### src/rtl/systolic_pkg.sv
// Shared definitions for the systolic output-buffer read path: default array
// geometry, derived widths, read-engine states and result FIFO depth.
package systolic_pkg;

   localparam int SYS_ARRAY_M = 16;
   localparam int SYS_ARRAY_N = 16;
   localparam int SYS_IDX_W   = $clog2(SYS_ARRAY_M);
   localparam int SYS_ROW_W   = $clog2(SYS_ARRAY_N);
   localparam int SYS_RN_W    = SYS_ROW_W + 1;
   localparam int SYS_CN_W    = SYS_IDX_W + 1;

   localparam int FIFO_DEPTH  = 2;
   localparam int OCC_W       = $clog2(FIFO_DEPTH + 1);

   typedef enum logic [1:0] {
      ST_IDLE  = 2'd0,
      ST_READ  = 2'd1,
      ST_DRAIN = 2'd2,
      ST_DONE  = 2'd3
   } rd_state_t;

endpackage

### src/rtl/obuf_rd_fifo.sv
// Two-entry valid/ready FIFO holding result beats; storage clears on reset so
// the head reads as zero until the first write.
module obuf_rd_fifo
   import systolic_pkg::*;
#(
   parameter int WIDTH = 48
) (
   input  logic             clk,
   input  logic             reset,
   input  logic             in_valid,
   output logic             in_ready,
   input  logic [WIDTH-1:0] in_data,
   output logic             out_valid,
   input  logic             out_ready,
   output logic [WIDTH-1:0] out_data,
   output logic [OCC_W-1:0] occupancy
);

   logic [WIDTH-1:0] mem [FIFO_DEPTH];
   logic             wr_ptr;
   logic             rd_ptr;
   logic             push;
   logic             pop;

   assign in_ready  = (occupancy < OCC_W'(FIFO_DEPTH));
   assign out_valid = (occupancy != '0);
   assign out_data  = mem[rd_ptr];
   assign push      = in_valid & in_ready;
   assign pop       = out_valid & out_ready;

   always_ff @(posedge clk) begin
      if (reset) begin
         for (int i = 0; i < FIFO_DEPTH; i++) begin
            mem[i] <= '0;
         end
         wr_ptr    <= 1'b0;
         rd_ptr    <= 1'b0;
         occupancy <= '0;
      end else begin
         if (push) begin
            mem[wr_ptr] <= in_data;
            wr_ptr      <= ~wr_ptr;
         end
         if (pop) begin
            rd_ptr <= ~rd_ptr;
         end
         case ({push, pop})
            2'b10:   occupancy <= occupancy + OCC_W'(1);
            2'b01:   occupancy <= occupancy - OCC_W'(1);
            default: occupancy <= occupancy;
         endcase
      end
   end

endmodule

### src/rtl/obuf_result_reader.sv
// Walks o_buf column by column over a result tile and streams each word with its
// destination address. Define OBUF_RD_RELU_EN to clamp negative words to zero.
module obuf_result_reader
   import systolic_pkg::*;
#(
   parameter int ARRAY_M        = SYS_ARRAY_M,
   parameter int ARRAY_N        = SYS_ARRAY_N,
   parameter int DATA_WIDTH     = 32,
   parameter int ADDR_WIDTH     = 10,
   parameter int DST_ADDR_WIDTH = 16
) (
   input  logic                        clk,
   input  logic                        reset,
   input  logic                        start,
   input  logic [ADDR_WIDTH-1:0]       o_base_addr,
   input  logic [$clog2(ARRAY_N):0]    num_rows,
   input  logic [$clog2(ARRAY_M):0]    num_cols,
   input  logic [DST_ADDR_WIDTH-1:0]   dst_base,
   input  logic [DST_ADDR_WIDTH-1:0]   dst_stride,
   output logic [$clog2(ARRAY_M)-1:0]  o_ram_idx,
   output logic [ADDR_WIDTH-1:0]       o_read_addr,
   input  logic [DATA_WIDTH-1:0]       o_rd_data,
   output logic                        out_valid,
   input  logic                        out_ready,
   output logic [DATA_WIDTH-1:0]       out_data,
   output logic [DST_ADDR_WIDTH-1:0]   out_addr,
   output logic                        busy,
   output logic                        done
);

   localparam int IDX_W  = $clog2(ARRAY_M);
   localparam int ROW_W  = $clog2(ARRAY_N);
   localparam int RN_W   = ROW_W + 1;
   localparam int CN_W   = IDX_W + 1;
   localparam int BEAT_W = DATA_WIDTH + DST_ADDR_WIDTH;

   rd_state_t                 state;
   rd_state_t                 state_nxt;

   logic [RN_W-1:0]           rows_q;
   logic [CN_W-1:0]           cols_q;
   logic [ADDR_WIDTH-1:0]     base_q;
   logic [DST_ADDR_WIDTH-1:0] dst_base_q;
   logic [DST_ADDR_WIDTH-1:0] stride_q;
   logic [DST_ADDR_WIDTH-1:0] row_acc;
   logic [ROW_W-1:0]          row_cnt;

   logic                      inflight;
   logic [DST_ADDR_WIDTH-1:0] inflight_dst;

   logic [RN_W-1:0]           rows_clamped;
   logic [CN_W-1:0]           cols_clamped;
   logic                      zero_tile;
   logic                      row_last;
   logic                      col_last;
   logic                      issue;
   logic                      pop;
   logic [OCC_W:0]            credit;
   logic [OCC_W:0]            limit;
   logic [DST_ADDR_WIDTH-1:0] issue_dst;

   logic [DATA_WIDTH-1:0]     wr_word;
   logic                      fifo_in_ready;
   logic [BEAT_W-1:0]         fifo_out;
   logic [OCC_W-1:0]          occupancy;

   assign rows_clamped = (num_rows > RN_W'(ARRAY_N)) ? RN_W'(ARRAY_N) : num_rows;
   assign cols_clamped = (num_cols > CN_W'(ARRAY_M)) ? CN_W'(ARRAY_M) : num_cols;
   assign zero_tile    = (rows_clamped == '0) || (cols_clamped == '0);

   assign row_last  = ({1'b0, row_cnt} == rows_q - RN_W'(1));
   assign col_last  = ({1'b0, o_ram_idx} == cols_q - CN_W'(1));
   assign issue_dst = dst_base_q + row_acc + DST_ADDR_WIDTH'(o_ram_idx);

   // A read may only issue if its word is guaranteed a FIFO slot on return,
   // counting the beat leaving this cycle.
   assign pop    = out_valid & out_ready;
   assign credit = {1'b0, occupancy} + {{OCC_W{1'b0}}, inflight};
   assign limit  = (OCC_W + 1)'(FIFO_DEPTH) + {{OCC_W{1'b0}}, pop};
   assign issue  = (state == ST_READ) && (credit < limit);

   assign busy = (state != ST_IDLE);
   assign done = (state == ST_DONE);

   always_comb begin
      state_nxt = state;
      unique case (state)
         ST_IDLE: begin
            if (start) begin
               state_nxt = zero_tile ? ST_DONE : ST_READ;
            end
         end
         ST_READ: begin
            if (issue && row_last && col_last) begin
               state_nxt = ST_DRAIN;
            end
         end
         ST_DRAIN: begin
            // Leave as soon as the FIFO will be empty after this cycle's pop.
            if (!inflight && (occupancy == {{(OCC_W-1){1'b0}}, pop})) begin
               state_nxt = ST_DONE;
            end
         end
         ST_DONE: state_nxt = ST_IDLE;
         default: state_nxt = ST_IDLE;
      endcase
   end

   always_ff @(posedge clk) begin
      if (reset) begin
         state        <= ST_IDLE;
         rows_q       <= '0;
         cols_q       <= '0;
         base_q       <= '0;
         dst_base_q   <= '0;
         stride_q     <= '0;
         row_acc      <= '0;
         row_cnt      <= '0;
         o_ram_idx    <= '0;
         o_read_addr  <= '0;
         inflight     <= 1'b0;
         inflight_dst <= '0;
      end else begin
         state    <= state_nxt;
         inflight <= issue;
         if (issue) begin
            inflight_dst <= issue_dst;
         end
         if ((state == ST_IDLE) && start) begin
            rows_q     <= rows_clamped;
            cols_q     <= cols_clamped;
            base_q     <= o_base_addr;
            dst_base_q <= dst_base;
            stride_q   <= dst_stride;
            if (!zero_tile) begin
               o_ram_idx   <= '0;
               o_read_addr <= o_base_addr;
               row_cnt     <= '0;
               row_acc     <= '0;
            end
         end else if (issue && !(row_last && col_last)) begin
            if (row_last) begin
               row_cnt     <= '0;
               row_acc     <= '0;
               o_read_addr <= base_q;
               o_ram_idx   <= o_ram_idx + IDX_W'(1);
            end else begin
               row_cnt     <= row_cnt + ROW_W'(1);
               row_acc     <= row_acc + stride_q;
               o_read_addr <= o_read_addr + ADDR_WIDTH'(1);
            end
         end
      end
   end

`ifdef OBUF_RD_RELU_EN
   assign wr_word = o_rd_data[DATA_WIDTH-1] ? '0 : o_rd_data;
`else
   assign wr_word = o_rd_data;
`endif

   obuf_rd_fifo #(
      .WIDTH(BEAT_W)
   ) u_fifo (
      .clk       (clk),
      .reset     (reset),
      .in_valid  (inflight & fifo_in_ready),
      .in_ready  (fifo_in_ready),
      .in_data   ({wr_word, inflight_dst}),
      .out_valid (out_valid),
      .out_ready (out_ready),
      .out_data  (fifo_out),
      .occupancy (occupancy)
   );

   assign out_data = fifo_out[BEAT_W-1 -: DATA_WIDTH];
   assign out_addr = fifo_out[DST_ADDR_WIDTH-1:0];

endmodule
### config.mk
export PLATFORM = asap7
export DESIGN_NAME = obuf_result_reader
export DESIGN_NICKNAME = d
export VERILOG_FILES = /design/src/rtl/systolic_pkg.sv /design/src/rtl/obuf_rd_fifo.sv /design/src/rtl/obuf_result_reader.sv
export SDC_FILE = /design/constraint.sdc
export NUM_CORES = 1
export LEC_CHECK = 0
export BUFFER_PORTS_ARGS = -buffer_cell BUFx2_ASAP7_75t_R
export CORE_MARGIN = 1.2
export CORE_UTILIZATION = 35
export CORNER = WC
export DETAILED_ROUTE_END_ITERATION = 8
export SLEW_MARGIN = 20
export SYNTH_ARGS = -nofsm -noshare
export SYNTH_HDL_FRONTEND = slang
export SYNTH_HIERARCHICAL = 1
export SYNTH_MINIMUM_KEEP_SIZE = 0
export SYNTH_SLANG_ARGS = --single-unit
export TNS_END_PERCENT = 100
### constraint.sdc
# times in ps, capacitances in fF
create_clock -name clk -period 950 [get_ports clk]
set_input_delay 237.5 -clock clk [delete_from_list [all_inputs] [get_ports clk]]
set_output_delay 237.5 -clock clk [all_outputs]
set_load 5 [all_outputs]
=== After elaboration in Yosys (flattened, before gate mapping) ===
Memories as Yosys holds them, arrays and structs flattened. A register that Yosys moved wholly into a read port is not among the register bits.
Index checks and enable logic that the tools add are counted.

* Add/sub/neg operators: 12
* $lt $le $gt $ge: 4
* Equal/unequal tests: 12
* Mux-type cells: 33
* Bitwise logic cells: 5
* Reduce and logical (&&, ||, !) cells: 22

{| class="wikitable"
|+ Operator list
! kind !! count
|-
| 16-bit 2-to-1 mux || 4
|-
| 48-bit 2-to-1 mux || 1
|-
| 48-bit OR reduction || 1
|-
| 10-bit 2-to-1 mux || 4
|-
| 16-bit adder || 2
|-
| 4-bit 2-to-1 mux || 7
|-
| 16-bit by 4-bit adder with 16-bit output || 1
|-
| 10-bit by 1-bit adder with 10-bit output, second input constant || 1
|-
| 4-bit by 5-bit equality test with 1-bit output || 2
|-
| 5-bit > comparator, second input constant || 2
|-
| 5-bit logical NOT || 2
|-
| 5-bit 2-to-1 mux || 2
|-
| 2-bit nonzero test || 5
|-
| 5-bit by 1-bit subtractor with 5-bit output, second input constant || 2
|-
| 1-bit 2-to-1 mux || 9
|-
| 4-bit by 1-bit adder with 4-bit output, second input constant || 2
|-
| 2-bit 2-to-1 mux || 4
|-
| 2-bit one-hot mux with 4 select lines || 1
|-
| 1-bit logical AND || 7
|-
| 2-bit equality test, second input constant || 3
|-
| 2-bit inequality test, second input constant || 3
|-
| 3-bit AND reduction || 2
|-
| 2-bit by 1-bit equality test with 1-bit output, second input constant || 2
|-
| 2-bit one-hot mux with 2 select lines || 1
|-
| 14 further kinds || 18
|}

* Register bits: 109
* RAM bits: 96
* Input port bits: 88
* Output and inout port bits: 65
* Word-level logic and storage cells: 104
* Memories kept: 1

{| class="wikitable"
|+ Memories
! name !! words !! bits a word !! read ports !! clocked after memory_dff !! wr ports !! RTL line !! source
|-
| u_fifo.mem || 2 || 48 || 1 || 1 || 2 || obuf_rd_fifo.sv:19 || <nowiki>logic [WIDTH-1:0] mem [FIFO_DEPTH];</nowiki>
|}

=== Depth between registers and ports, before layout ===
Gate-level depths: netlist of the first run.

* Word-level depth: 9
* Mapped depth: 14
* Gate-level depth less buffers: 12

=== Cells and area by module ===
The synthesis of the first run kept the hierarchy.

{| class="wikitable"
|+ Modules (own cells, without submodules)
! module !! instances !! cells an instance !! area an instance (µm²) !! sequential area each (µm²)
|-
| obuf_result_reader || 1 || 873 || 106.915 || 30.618
|-
| obuf_rd_fifo || 1 || 603 || 74.781 || 29.452
|}

=== Worst setup path after synthesis of the first run ===
OpenSTA, ideal clock, no wires.

* Path type: reg-to-reg
* Start point: register o_ram_idx[2]
* End point: register inflight_dst[11]
* Library setup time: 8.5 ps
* Arrival: 686.4 ps
* Required time: 941.5 ps
* Slack: 255.2 ps
* Stages on the path, launching flop included: 12
* Buffers on the path: 1
* Clock period less this slack: 694.8 ps
* Cells stage by stage: DFFHQNx1 > INVx1 > FAx1 > FAx1 > MAJx2 > MAJx2 > AO21x1 > AND2x2 > AO21x1 > OR2x2 > AO32x1 > BUFx2

* Cells in the longest elaborated chain, start to end: 1

{| class="wikitable"
|+ RTL lines
! element !! RTL line !! source
|-
| start, declared || obuf_result_reader.sv:20 || <nowiki>output logic [$clog2(ARRAY_M)-1:0] o_ram_idx,</nowiki>
|-
| start signal, assigned || obuf_result_reader.sv:146 || <nowiki>o_ram_idx <= o_ram_idx + IDX_W'(1);</nowiki>
|-
| 16-bit by 4-bit adder with 16-bit output || obuf_result_reader.sv:73 || <nowiki>assign issue_dst = dst_base_q + row_acc + DST_ADDR_WIDTH'(o_ram_idx);</nowiki>
|-
| end signal, assigned || obuf_result_reader.sv:127 || <nowiki>inflight_dst <= issue_dst;</nowiki>
|-
| end, declared || obuf_result_reader.sv:49 || <nowiki>logic [DST_ADDR_WIDTH-1:0] inflight_dst;</nowiki>
|}

No other way between the ends.
A chain may end at the register's enable or synchronous reset.

==> flow_summary.rst, run 1 <==
.. list-table::
   :header-rows: 1

   * - Metric
     - Value
   * - Status
     - complete, no violations
   * - Placer Congestion
     - 0.532
   * - Die Span X
     - 25.2 microns
   * - Placeable core area
     - just over 500 sq um
   * - Critical Path, Cell by Cell
     - BUFx6f > NAND2x1 > OA21x2 > BUFx2
   * - Number of cell rows
     - 83
   * - Via count of the first global-routing pass
     - 10.6k
   * - Ratio of total power to cell area
     - 3380 nW/um^2
   * - Clock buffer count from CTS
     - 15
   * - Signal arrival time at the worst endpoint
     - 546 ps
   * - Gr ovfl total
     - 0
   * - Sequential cell area
     - 60.1 sq um
   * - Unrepaired setup endpoints after global routing
     - no
   * - Count of antenna-violating nets left after detailed routing
     - 0
   * - Path type of the worst min-delay path
     - register to register
   * - Top sig layer
     - M5
   * - Iter 0 DRT Violations
     - 230
   * - Pre-CTS WS
     - 214 ps
   * - TritonCTS clock tree
     - done
   * - Number of standard cells in the final layout excluding fillers
     - 1,588
   * - Worst relative slew slack
     - 24.3%
   * - Count of hold buffers inserted by post-cts repair
     - 0
   * - # DRC
     - 0
   * - Routed length on M2
     - 1520 microns
   * - Number of violations of the max-capacitance limit
     - 0
   * - WS Path Type
     - register to output pin
   * - Share of synthesized cell area in full adder, half adder and majority cells
     - 2.48%
   * - Synthesized net count
     - about 1.6k
   * - Clk sinks
     - 206
   * - Count of cell types in the netlist
     - 40
   * - Synth area leaders
     - DFFHQNx1_ASAP7_75t_R 33%, OA211x2_ASAP7_75t_R 10%, BUFx2_ASAP7_75t_R 8.2%
   * - Data required time of the worst path
     - 713 ps
   * - Via density per instance
     - about 7.3
   * - Worst path setup slack after routing
     - between 150 and 200 ps
   * - Area of all placed cells without fillers
     - 186 sq um
   * - # fillers
     - 2,440
   * - Setup slack of the most critical reg-to-reg path
     - 276 ps
   * - Total number of yosys warnings
     - 33
   * - Final worst-path cycle share
     - 82.5%
   * - Routed wl M3
     - 1620 microns
   * - Clock Skews
     - 10.3 ps
   * - NumNets Final
     - between 1.5k and 2k
   * - Root buffer selected by CTS
     - BUFx8_ASAP7_75t_R
   * - M4 wire length
     - 280 microns
   * - Final setup fails
     - 0
   * - Number of gates given a new drive strength after cts
     - 0
   * - Combinational family with the most area after synthesis
     - compound AO/OA/AOI/OAI gates
   * - Share of synthesized area occupied by flip-flops and latches
     - 33.1%
   * - Critical Path Start Type
     - register
   * - Synthesized area per cell
     - between 0.1 and 0.15 sq um
   * - Fraction of synthesis flops using an asynchronous set or reset pin
     - 0%
   * - First-pass GRT wire length
     - 5490 microns
   * - Static leakage power
     - 2450 nW
   * - Max-slew violation count
     - 0
   * - Top-Level Pins
     - 153
   * - Setup bufs post-CTS
     - 0
   * - #FFs+latches synth
     - 206
   * - Cell count after synthesis
     - between 1k and 1.5k
   * - Peak Freq
     - roughly 1.3 GHz
   * - Max rail drop VDD
     - 0.00118 V
   * - Instance count after placement with tap cells included
     - 1,561
   * - Layout cell share with drive strength beyond 1
     - between 40% and 50%
   * - Post-placement cell area
     - 179 sq um
   * - H-tree depth
     - 1
   * - Clk Latency, worst-skew pair
     - between 100 and 150 ps
   * - WL per Instance
     - 2.22 microns
   * - Critical Path Max Stage Delay
     - 187 ps
   * - P&R area growth vs syn
     - 2.53%
   * - Final Hold Vio Count
     - 0
   * - Drt first pass iters
     - 4
   * - Post-synthesis compound-gate area fraction
     - 22.0%
   * - Post-synthesis share of cell area spent on and, or, nand and nor gates
     - around a fifth
   * - Antenna cells
     - 0
   * - Total half-perimeter wirelength after legalization and detailed placement
     - 2480 microns
   * - Highest-count cells in the layout ignoring fill and taps
     - 204 x DFFHQNx1_ASAP7_75t_R, 166 x NAND2x1_ASAP7_75t_R, 162 x OA211x2_ASAP7_75t_R, 159 x BUFx2_ASAP7_75t_R, 126 x INVx1_ASAP7_75t_R
   * - IO Port Bufs
     - 152
   * - Critical-path cell with the highest stage delay
     - DFFHQNx3_ASAP7_75t_R
   * - Share of Yosys cell area claimed by the top area cell type
     - 33.1%
   * - Post-synthesis xor/xnor area fraction
     - 7.09%
   * - Leading area contributor after synthesis
     - DFFHQNx1_ASAP7_75t_R
   * - Die area
     - 634 sq um
   * - DRT Wirelength
     - ~3500 microns
   * - Effective utilization at floorplan
     - a little over a third
   * - Chip Height
     - 25.2 microns
   * - Routed vias
     - between 10k and 15k
   * - Worst-path clk slew
     - around 24 ps
   * - Synthesized area
     - 182 sq um
   * - Final min period
     - about 780 ps
   * - Pin count of the biggest net entering global routing
     - between 80 and 90
   * - Overall global routing resource usage
     - 6.46%
   * - Synth Flop Type
     - DFFHQNx1_ASAP7_75t_R
   * - CP max FO
     - 58
   * - Max Buffers Root-to-Sink
     - 3
   * - Total Negative Setup Slacks
     - 0 ps
   * - Worst Setup End Kind
     - output pin
   * - Footprint of the multi-input gates
     - 96.1 sq um
   * - Slew at the pin closest to its max-slew limit
     - 242 ps
   * - Leading cell type in the layout, fill and taps excluded
     - DFFHQNx1_ASAP7_75t_R
-- state kept, by name (all words and copies together), names as in the netlist, 10 cells and up, named ones only --
register	count
stride_q	16
base_q	10
row_acc	16
dst_base_q	16
o_read_addr	10
inflight_dst	16
u_fifo/mem	96
-- cell families (layout without fill, tap and decap cells) --
group | count (synthesis) | in the layout
fa+ha+maj | 31 | 31
xor+xnor | 80 | 80
compound gates | 354 | 354
flops | 206 | 206
buf+inv | 375 | 321
simple gates | 430 | 430
-- layer usage --
metal | vias to the layer above | GRT usage, %
M4 | 80 | 1.99
M7 | - | 0
M1 | 4668 | -
M2 | 6340 | 15.7
M6 | 0 | 0
M5 | 0 | 1.26
M3 | 521 | 12.5
-- power breakdown --
group	switching (mW)	leakage, nW	internal, mW
sequential	0.0234	544	0.237
combinational	0.0933	1770	0.0909
clock	0.0798	134	0.103
-- through the flow --
stage          util (%)  power (mW)  hold slack (ps)
4_1_cts            36.5       0.634              101
3_3_place_gp       35.1       0.453             99.7
2_1_floorplan         -       0.441             94.9
3_5_place_dp       35.1       0.455              100
5_1_grt            36.6       0.651              107
6_report           36.6       0.630              101
-- worst max-delay path: cells and delay by family, from the launching register on --
family	cells	cell delay, ps
AO/OA/AOI/OAI	1	38
buffers and inverters	2	137
flip-flops	1	187
AND/OR/NAND/NOR	1	36
-- cells in the mapped netlist, types with 6 or more instances --
library cell	instances
AND3x1_ASAP7_75t_R	41
OA21x2_ASAP7_75t_R	86
NAND2x1_ASAP7_75t_R	166
BUFx6f_ASAP7_75t_R	15
BUFx2_ASAP7_75t_R	204
OAI21x1_ASAP7_75t_R	16
OR2x2_ASAP7_75t_R	33
INVx1_ASAP7_75t_R	128
FAx1_ASAP7_75t_R	6
NOR2x1_ASAP7_75t_R	43
AOI21x1_ASAP7_75t_R	15
XOR2x2_ASAP7_75t_R	42
MAJx2_ASAP7_75t_R	25
DFFHQNx1_ASAP7_75t_R	206
OA211x2_ASAP7_75t_R	162
AO21x1_ASAP7_75t_R	45
NAND3x1_ASAP7_75t_R	6
AO221x1_ASAP7_75t_R	8
AND2x2_ASAP7_75t_R	42
BUFx3_ASAP7_75t_R	24
OR3x1_ASAP7_75t_R	81
XNOR2x2_ASAP7_75t_R	35
-- worst paths after layout --
path / cells after the start / start / end
setup / recovery: 4 / register / out_data[27]
hold / removal: 2 / inflight_dst[12]$_SDFFE_PP0P_ / inflight_dst[12]$_SDFFE_PP0P_
setup reg to reg: 8 / row_cnt[1]$_SDFFE_PP0P_ / row_cnt[3]$_SDFFE_PP0P_
hold reg to reg: 2 / inflight_dst[12]$_SDFFE_PP0P_ / inflight_dst[12]$_SDFFE_PP0P_
-- area by class of cell --
class                   instances  share of cell area, %
clock inverters                 6                  0.564
well taps                     166                   2.60
multi-input cells             895                   51.6
flip-flops and latches        206                   32.3
clock buffers                  19                   3.04
repair buffers                168                   6.90
inverters                     128                   3.04
Power figures use the tool's default switching activity.
==> inputs of run 2 (changes only) <==
- ABC_AREA: not set -> 1
- clock period: 950 -> 730 ps (I/O delays scaled with it)
==> run 2 against run 1 <==
Net effect:
- count of clock-buffer cells in the layout grew 2
- via count grew 3.1%
- global-route usage grew 0.25 points
- largest cell class unchanged
==> flow_summary.rst, run 2 <==
.. list-table::
   :header-rows: 1

   * - Metric
     - Value
   * - Status
     - complete, no violations
   * - Reported net switching power
     - 0.272 mW
   * - Count of antenna-violating nets left after detailed routing
     - 0
   * - Number of cells on the worst reg-to-reg path
     - 10
   * - #FFs+latches synth
     - between 200 and 250
   * - Total number of yosys warnings
     - 33
   * - Synth area leaders
     - DFFHQNx1_ASAP7_75t_R 32%, NAND3x1_ASAP7_75t_R 13%, NAND2x1_ASAP7_75t_R 7.0%
   * - Hold EP
     - u_fifo/mem[1][30]$_SDFFCE_PN0P_
   * - Final worst-path cycle share
     - 92.9%
   * - Leading cell type in the layout, fill and taps excluded
     - DFFHQNx1_ASAP7_75t_R
   * - DRT Wirelength
     - 3730 microns
   * - Share of power burned in combinational logic
     - 31.9%
   * - Internal power contribution
     - about 0.53 mW
   * - Instance count after placement with tap cells included
     - 1,719
   * - Data required time of the worst path
     - 548 ps
   * - # DRC
     - 0
   * - Worst-path clk slew
     - 22 ps
   * - Layout cell share with drive strength beyond 1
     - 28.2%
   * - P&R area growth vs syn
     - 8.03%
   * - Worst relative slew slack
     - 24.3%
   * - Pre-CTS WS
     - between 70 and 80 ps
   * - Clock buffer count from CTS
     - 15
   * - Number of gates given a new drive strength after cts
     - 0
   * - Setup bufs post-CTS
     - 0
   * - Worst hold stages
     - 1
   * - Synth Flop Type
     - DFFHQNx1_ASAP7_75t_R
   * - Post-placement cell area
     - 200 sq um
   * - Sequential cell area
     - 60.1 sq um
   * - Biggest register
     - u_fifo/mem
   * - Fraction of synthesis flops using an asynchronous set or reset pin
     - 0%
   * - Cell count after synthesis
     - 1,486
   * - Path type of the worst min-delay path
     - register to register
   * - Static leakage power
     - 2460 nW
   * - Setup slack of the most critical reg-to-reg path
     - 79 ps
   * - Share of synthesized area occupied by flip-flops and latches
     - a little under a third
   * - Top post-synthesis cells by count
     - 206 x DFFHQNx1_ASAP7_75t_R, 171 x INVx1_ASAP7_75t_R, 157 x NAND3x1_ASAP7_75t_R
   * - Total half-perimeter wirelength after legalization and detailed placement
     - 2690 microns
   * - WS Path Type
     - register to output pin
   * - Final min period
     - 678 ps
   * - Part of the power in the clock network
     - 27.1%
   * - Synthesized net count
     - 1,580
   * - Antenna cells
     - 0
   * - Ratio of total power to cell area
     - between 3000 and 4000 nW/um^2
   * - Max reg flops
     - 96
   * - Slew at the pin closest to its max-slew limit
     - 242 ps
   * - Overall global routing resource usage
     - around 6.7%
   * - TritonCTS clock tree
     - done
   * - Number of cell rows
     - 85
   * - Die area
     - approximately 660 sq um
   * - Max rail drop VDD
     - 0.00157 V
   * - Max-slew violation count
     - 0
   * - Highest-count cells in the layout ignoring fill and taps
     - 205 x DFFHQNx1_ASAP7_75t_R, 169 x INVx1_ASAP7_75t_R, 164 x BUFx2_ASAP7_75t_R, 157 x NAND3x1_ASAP7_75t_R, 153 x NAND2x1_ASAP7_75t_R
   * - Worst path setup slack after routing
     - between 50 and 60 ps
   * - Number of standard cells in the final layout excluding fillers
     - 1,746
   * - WL per Instance
     - between 2 and 2.5 microns
   * - Die Span X
     - 25.7 microns
   * - Worst R2R End
     - inflight_dst[9]$_SDFFE_PP0P_
   * - Count of hold buffers inserted by post-cts repair
     - 0
   * - Peak Freq
     - 1.47 GHz
   * - IO Port Bufs
     - between 150 and 200
   * - Via density per instance
     - 6.85
   * - Root buffer selected by CTS
     - BUFx8_ASAP7_75t_R
   * - Top-Level Pins
     - 153
   * - Area of all placed cells without fillers
     - 206 sq um
   * - H-tree depth
     - 1
   * - Pin count of the biggest net entering global routing
     - between 60 and 70
   * - Power Total
     - between 0.7 and 0.8 mW
   * - Placer Congestion
     - between 0.5 and 0.6
   * - Worst Setup End Kind
     - output pin
   * - NumNets Final
     - 1,662
   * - Cell with the most instances after synthesis
     - DFFHQNx1_ASAP7_75t_R
   * - Switching share of total power
     - approximately a third
   * - Chip Height
     - 25.7 microns
   * - Synthesized area
     - 191 sq um
   * - Worst Hold Margin
     - 79.2 ps
   * - Gr ovfl total
     - 0
   * - Leading area contributor after synthesis
     - DFFHQNx1_ASAP7_75t_R
   * - Worst min-delay path startpoint
     - u_fifo/mem[1][30]$_SDFFCE_PN0P_
   * - Proportion of power drawn by flip-flops and latches
     - 41.0%
   * - Footprint of the multi-input gates
     - 114 sq um
   * - Drt first pass iters
     - 4
   * - Total Negative Setup Slacks
     - 0 ps
   * - Routed vias
     - 12.0k
   * - Synthesized area per cell
     - about 0.13 sq um
   * - Number of violations of the max-capacitance limit
     - 0
   * - Count of cell types in the netlist
     - 37
   * - Final setup fails
     - 0
   * - Clk Latency, worst-skew pair
     - 118 ps
   * - CP max FO
     - 23
   * - Clock Skews
     - approximately 10 ps
   * - Placeable core area
     - approximately 530 sq um
   * - Unrepaired setup endpoints after global routing
     - no
   * - Critical Path Start Type
     - register
   * - Share of Yosys cell area claimed by the top area cell type
     - 31.5%
   * - Clk sinks
     - 206
   * - Iter 0 DRT Violations
     - 185
   * - Via count of the first global-routing pass
     - 11.5k
   * - Effective utilization at floorplan
     - 35.7%
   * - Signal arrival time at the worst endpoint
     - 496 ps
   * - # fillers
     - 2,550
   * - Worst r2r src
     - o_ram_idx[2]$_SDFFE_PP0P_
   * - First-pass GRT wire length
     - 5920 microns
   * - Final Hold Vio Count
     - 0
   * - Final core utilization
     - between 30% and 40%
   * - Max Buffers Root-to-Sink
     - 3
-- run 2: final cells by class --
cell class	instances	share of cell area, %
inverter	175	3.83
timing repair buffer	177	6.70
clock buffer	21	2.55
sequential	206	29.2
clock inverter	4	0.177
multi-input combinational	993	55.2
tap	170	2.41
-- run 2: worst max-delay path by stage --
stage	depth (start not counted)	to	slack, ps	startpoint
floorplan	10	inflight_dst[9]$_SDFFE_PP0P_	78	o_ram_idx[2]$_SDFFE_PP0P_
global placement	10	inflight_dst[9]$_SDFFE_PP0P_	94	row_acc[2]$_SDFFE_PP0P_
detailed placement	10	inflight_dst[9]$_SDFFE_PP0P_	79	row_acc[2]$_SDFFE_PP0P_
CTS	4	out_data[20]	45	register
global route	4	out_data[20]	29	register
finish	4	out_data[14]	52	register
-- run 2: critical path, cell delays in order, from the launching register on --
cell and delay, ps:
DFFHQNx3_ASAP7_75t_R 153, BUFx2_ASAP7_75t_R 104, NOR2x1_ASAP7_75t_R 32, AO21x1_ASAP7_75t_R 38
BUFx2_ASAP7_75t_R 43
-- run 2: kinds of logic after synthesis --
kind of cell               share of synthesized area [%]
and+or+nand+nor                                     30.4
AOI/OAI and AO/OA                                   21.1
buffers and inverters                               8.90
xor gates and xnor gates                            6.83
DFF                                                 31.5
adders and majority gates                           1.19
-- run 2: per-layer routing --
metal / wire length [microns] / global-route usage (%)
M2: 1650 / 16.4
M3: 1750 / 13.2
M4: 226 / 1.66
M5: 103 / 1.32
M6: 0 / 0
M7: 0 / 0
-- run 2: power by group through the flow --
stage | clock network [mW] | logic (mW) | registers [mW]
after global routing | 0.230 | 0.269 | 0.329
after CTS | 0.221 | 0.257 | 0.328
after detailed placement | 0 | 0.257 | 0.336
after floorplan | 0 | 0.232 | 0.330
after global placement | 0 | 0.256 | 0.336
final | 0.217 | 0.255 | 0.328
==> inputs of run 3 (changes only) <==
- BUFFER_PORTS_ARGS: -buffer_cell BUFx2_ASAP7_75t_R -> -buffer_cell BUFx4_ASAP7_75t_R
==> run 3 against run 2 <==
Net effect:
- worst setup slack worse by 3.9 ps
- via count is 0.34% lower
- die area unchanged
- core utilization is 0.96 points higher
- worst hold slack got worse by 0.28 ps
- non-clock buffer count increased by 4
- cell count grew 0.23%
- design area grew 2.5%
- register-to-register slack improved by 8 ps
- sequential power about the same
- clock power rose by 3%
- critical path type unchanged
- critical endpoint is now out_addr[12]
==> flow_summary.rst, run 3 (same netlist as run 2, synthesis figures left out) <==
.. list-table::
   :header-rows: 1

   * - Metric
     - Value
   * - NumNets Final
     - 1,666
   * - Area of all placed cells without fillers
     - 211 sq um
   * - Routed wl M3
     - 1720 microns
   * - WS Path Type
     - register to output pin
   * - Max reg flops
     - 96
   * - Root buffer selected by CTS
     - BUFx8_ASAP7_75t_R
   * - Count of hold buffers inserted by post-cts repair
     - 0
   * - Routed length on M2
     - 1670 microns
   * - Unrepaired setup endpoints after global routing
     - no
   * - Clock Skews
     - 12.4 ps
   * - Placeable core area
     - between 500 and 600 sq um
   * - Overall global routing resource usage
     - 6.69%
   * - TritonCTS clock tree
     - done
   * - Final Hold Vio Count
     - 0
   * - Total Negative Setup Slacks
     - 0 ps
   * - Clk sinks
     - 206
   * - Max rail drop VDD
     - 0.00133 V
   * - Final worst-path cycle share
     - just over 90%
   * - DRT Wirelength
     - between 3000 and 4000 microns
   * - First-pass GRT wire length
     - 5900 microns
   * - Gr ovfl total
     - 0
   * - Top-Level Pins
     - between 150 and 200
   * - Most crowded layer after global routing
     - M2
   * - Max-slew violation count
     - 0
   * - Grt M4 use
     - 1.66%
   * - Highest-count cells in the layout ignoring fill and taps
     - 205 x DFFHQNx1_ASAP7_75t_R, 169 x INVx1_ASAP7_75t_R, 157 x NAND3x1_ASAP7_75t_R, 153 x NAND2x1_ASAP7_75t_R, 152 x BUFx4_ASAP7_75t_R
   * - Setup bufs post-CTS
     - 0
   * - Total half-perimeter wirelength after legalization and detailed placement
     - 2690 microns
   * - Chip Height
     - 25.7 microns
   * - Static leakage power
     - 2650 nW
   * - Worst r2r src
     - row_acc[2]$_SDFFE_PP0P_
   * - Leading cell type in the layout, fill and taps excluded
     - DFFHQNx1_ASAP7_75t_R
   * - M3 capacity usage during global routing
     - 13.0%
   * - Share of power burned in combinational logic
     - between 30% and 40%
   * - Worst setup path end
     - out_addr[12]
   * - Worst-path clk slew
     - 24 ps
   * - Die area
     - 662 sq um
   * - Clk Latency, worst-skew pair
     - 119 ps
   * - Proportion of power drawn by flip-flops and latches
     - 40.2%
   * - Signal arrival time at the worst endpoint
     - 499 ps
   * - Status
     - complete, no violations
   * - Antenna cells
     - 0
   * - Reported net switching power
     - 0.271 mW
   * - Count of antenna-violating nets left after detailed routing
     - 0
   * - Setup slack of the most critical reg-to-reg path
     - 87 ps
   * - Effective utilization at floorplan
     - 35.7%
   * - Data required time of the worst path
     - approximately 550 ps
   * - Via density per instance
     - 6.81
   * - Number of cells on the worst reg-to-reg path
     - 10
   * - P&R area growth vs syn
     - 10.7%
   * - Worst Setup End Kind
     - output pin
   * - Biggest register
     - u_fifo/mem
   * - Path type of the worst min-delay path
     - register to register
   * - Placer Congestion
     - 0.564
   * - H-tree depth
     - 1
   * - M2 GRT Util
     - 16.5%
   * - Final setup fails
     - 0
   * - Pin count of the biggest net entering global routing
     - 66
   * - Number of violations of the max-capacitance limit
     - 0
   * - Via count of the first global-routing pass
     - between 10k and 15k
   * - Clock buffer count from CTS
     - 15
   * - # DRC
     - 0
   * - Part of the power in the clock network
     - roughly 27%
   * - Critical Path Start Type
     - register
   * - Worst R2R End
     - inflight_dst[9]$_SDFFE_PP0P_
   * - Number of gates given a new drive strength after cts
     - 0
   * - Number of cell rows
     - 85
   * - Post-placement cell area
     - 204 sq um
   * - Final min period
     - 682 ps
   * - IO Port Bufs
     - 152
   * - WL per Instance
     - approximately 2.1 microns
   * - Internal power contribution
     - 0.541 mW
   * - Layout cell share with drive strength beyond 1
     - 28.4%
   * - Iter 0 DRT Violations
     - 173
   * - Max Buffers Root-to-Sink
     - 3
   * - Peak Freq
     - 1.47 GHz
   * - CP max FO
     - 38
   * - Drt first pass iters
     - 4
   * - Worst relative slew slack
     - between 20% and 30%
   * - Routed vias
     - 11.9k
   * - Switching share of total power
     - 33.3%
   * - Die Span X
     - 25.7 microns
   * - M4 wire length
     - 233 microns
   * - Slew at the pin closest to its max-slew limit
     - 238 ps
   * - Ratio of total power to cell area
     - 3860 nW/um^2
==> run 3: changes by cell type in the layout (fill, tap and decap cells not counted), moves of 2 or more <==
cell,before,now
BUFx4_ASAP7_75t_R,0,152
BUFx12f_ASAP7_75t_R,2,0
BUFx2_ASAP7_75t_R,164,14
BUFx4f_ASAP7_75t_R,1,4
BUFx16f_ASAP7_75t_R,12,14
==> run 3: through the flow <==
step           total power [mW]  utilization (%)  instances  worst slack (ps)  hold WS (ps)
6_report                  0.814             39.5       1750              48.0          78.9
3_5_place_dp              0.601             38.3       1721              83.7          79.6
4_1_cts                   0.822             39.4       1746              51.2          79.8
2_1_floorplan             0.562                -       1486              78.1          75.6
5_1_grt                   0.843             39.5       1750              28.0          79.9
3_3_place_gp              0.600             38.3       1721              94.0          78.9
==> run 3: worst min-delay path by stage <==
stage	startpoint	endpoint	slack (ps)	depth (start not counted)
floorplan	inflight_dst[0]$_SDFFE_PP0P_	inflight_dst[0]$_SDFFE_PP0P_	76	1
global placement	u_fifo/mem[1][25]$_SDFFCE_PN0P_	u_fifo/mem[1][25]$_SDFFCE_PN0P_	79	1
detailed placement	u_fifo/mem[1][25]$_SDFFCE_PN0P_	u_fifo/mem[1][25]$_SDFFCE_PN0P_	80	1
CTS	u_fifo/mem[1][25]$_SDFFCE_PN0P_	u_fifo/mem[1][25]$_SDFFCE_PN0P_	80	1
global route	u_fifo/mem[1][25]$_SDFFCE_PN0P_	u_fifo/mem[1][25]$_SDFFCE_PN0P_	80	1
finish	u_fifo/mem[1][33]$_SDFFCE_PN0P_	u_fifo/mem[1][33]$_SDFFCE_PN0P_	79	1
==> run 3: per-layer routing <==
layer | vias to the layer above | share of wire [%]
M1 | 4929 | -
M2 | 6507 | 45
M3 | 403 | 46
M4 | 84 | 6.3
M5 | 0 | 2.4
M6 | 0 | 0
M7 | - | 0
==> run 3: cell type report <==
cell class	count	area, sq um
inverter	175	7.84
multi-input combinational	993	114
clock inverter	4	0.321
tap	170	4.96
timing repair buffer	181	18.7
sequential	206	60.1
clock buffer	21	5.53
fill	2592	323
==> run 3: worst max-delay path: stages (launching register included) <==
cell	delay, ps
DFFHQNx3_ASAP7_75t_R	142
BUFx5_ASAP7_75t_R	100
NOR2x1_ASAP7_75t_R	31
AO21x1_ASAP7_75t_R	43
BUFx4_ASAP7_75t_R	52
==> run 3: power by group through the flow <==
stage	clock, mW	combinational (mW)	sequential (mW)
finish	0.223	0.264	0.327
global route	0.236	0.278	0.329
CTS	0.229	0.265	0.328
detailed placement	0	0.264	0.336
global placement	0	0.264	0.336
floorplan	0	0.232	0.330
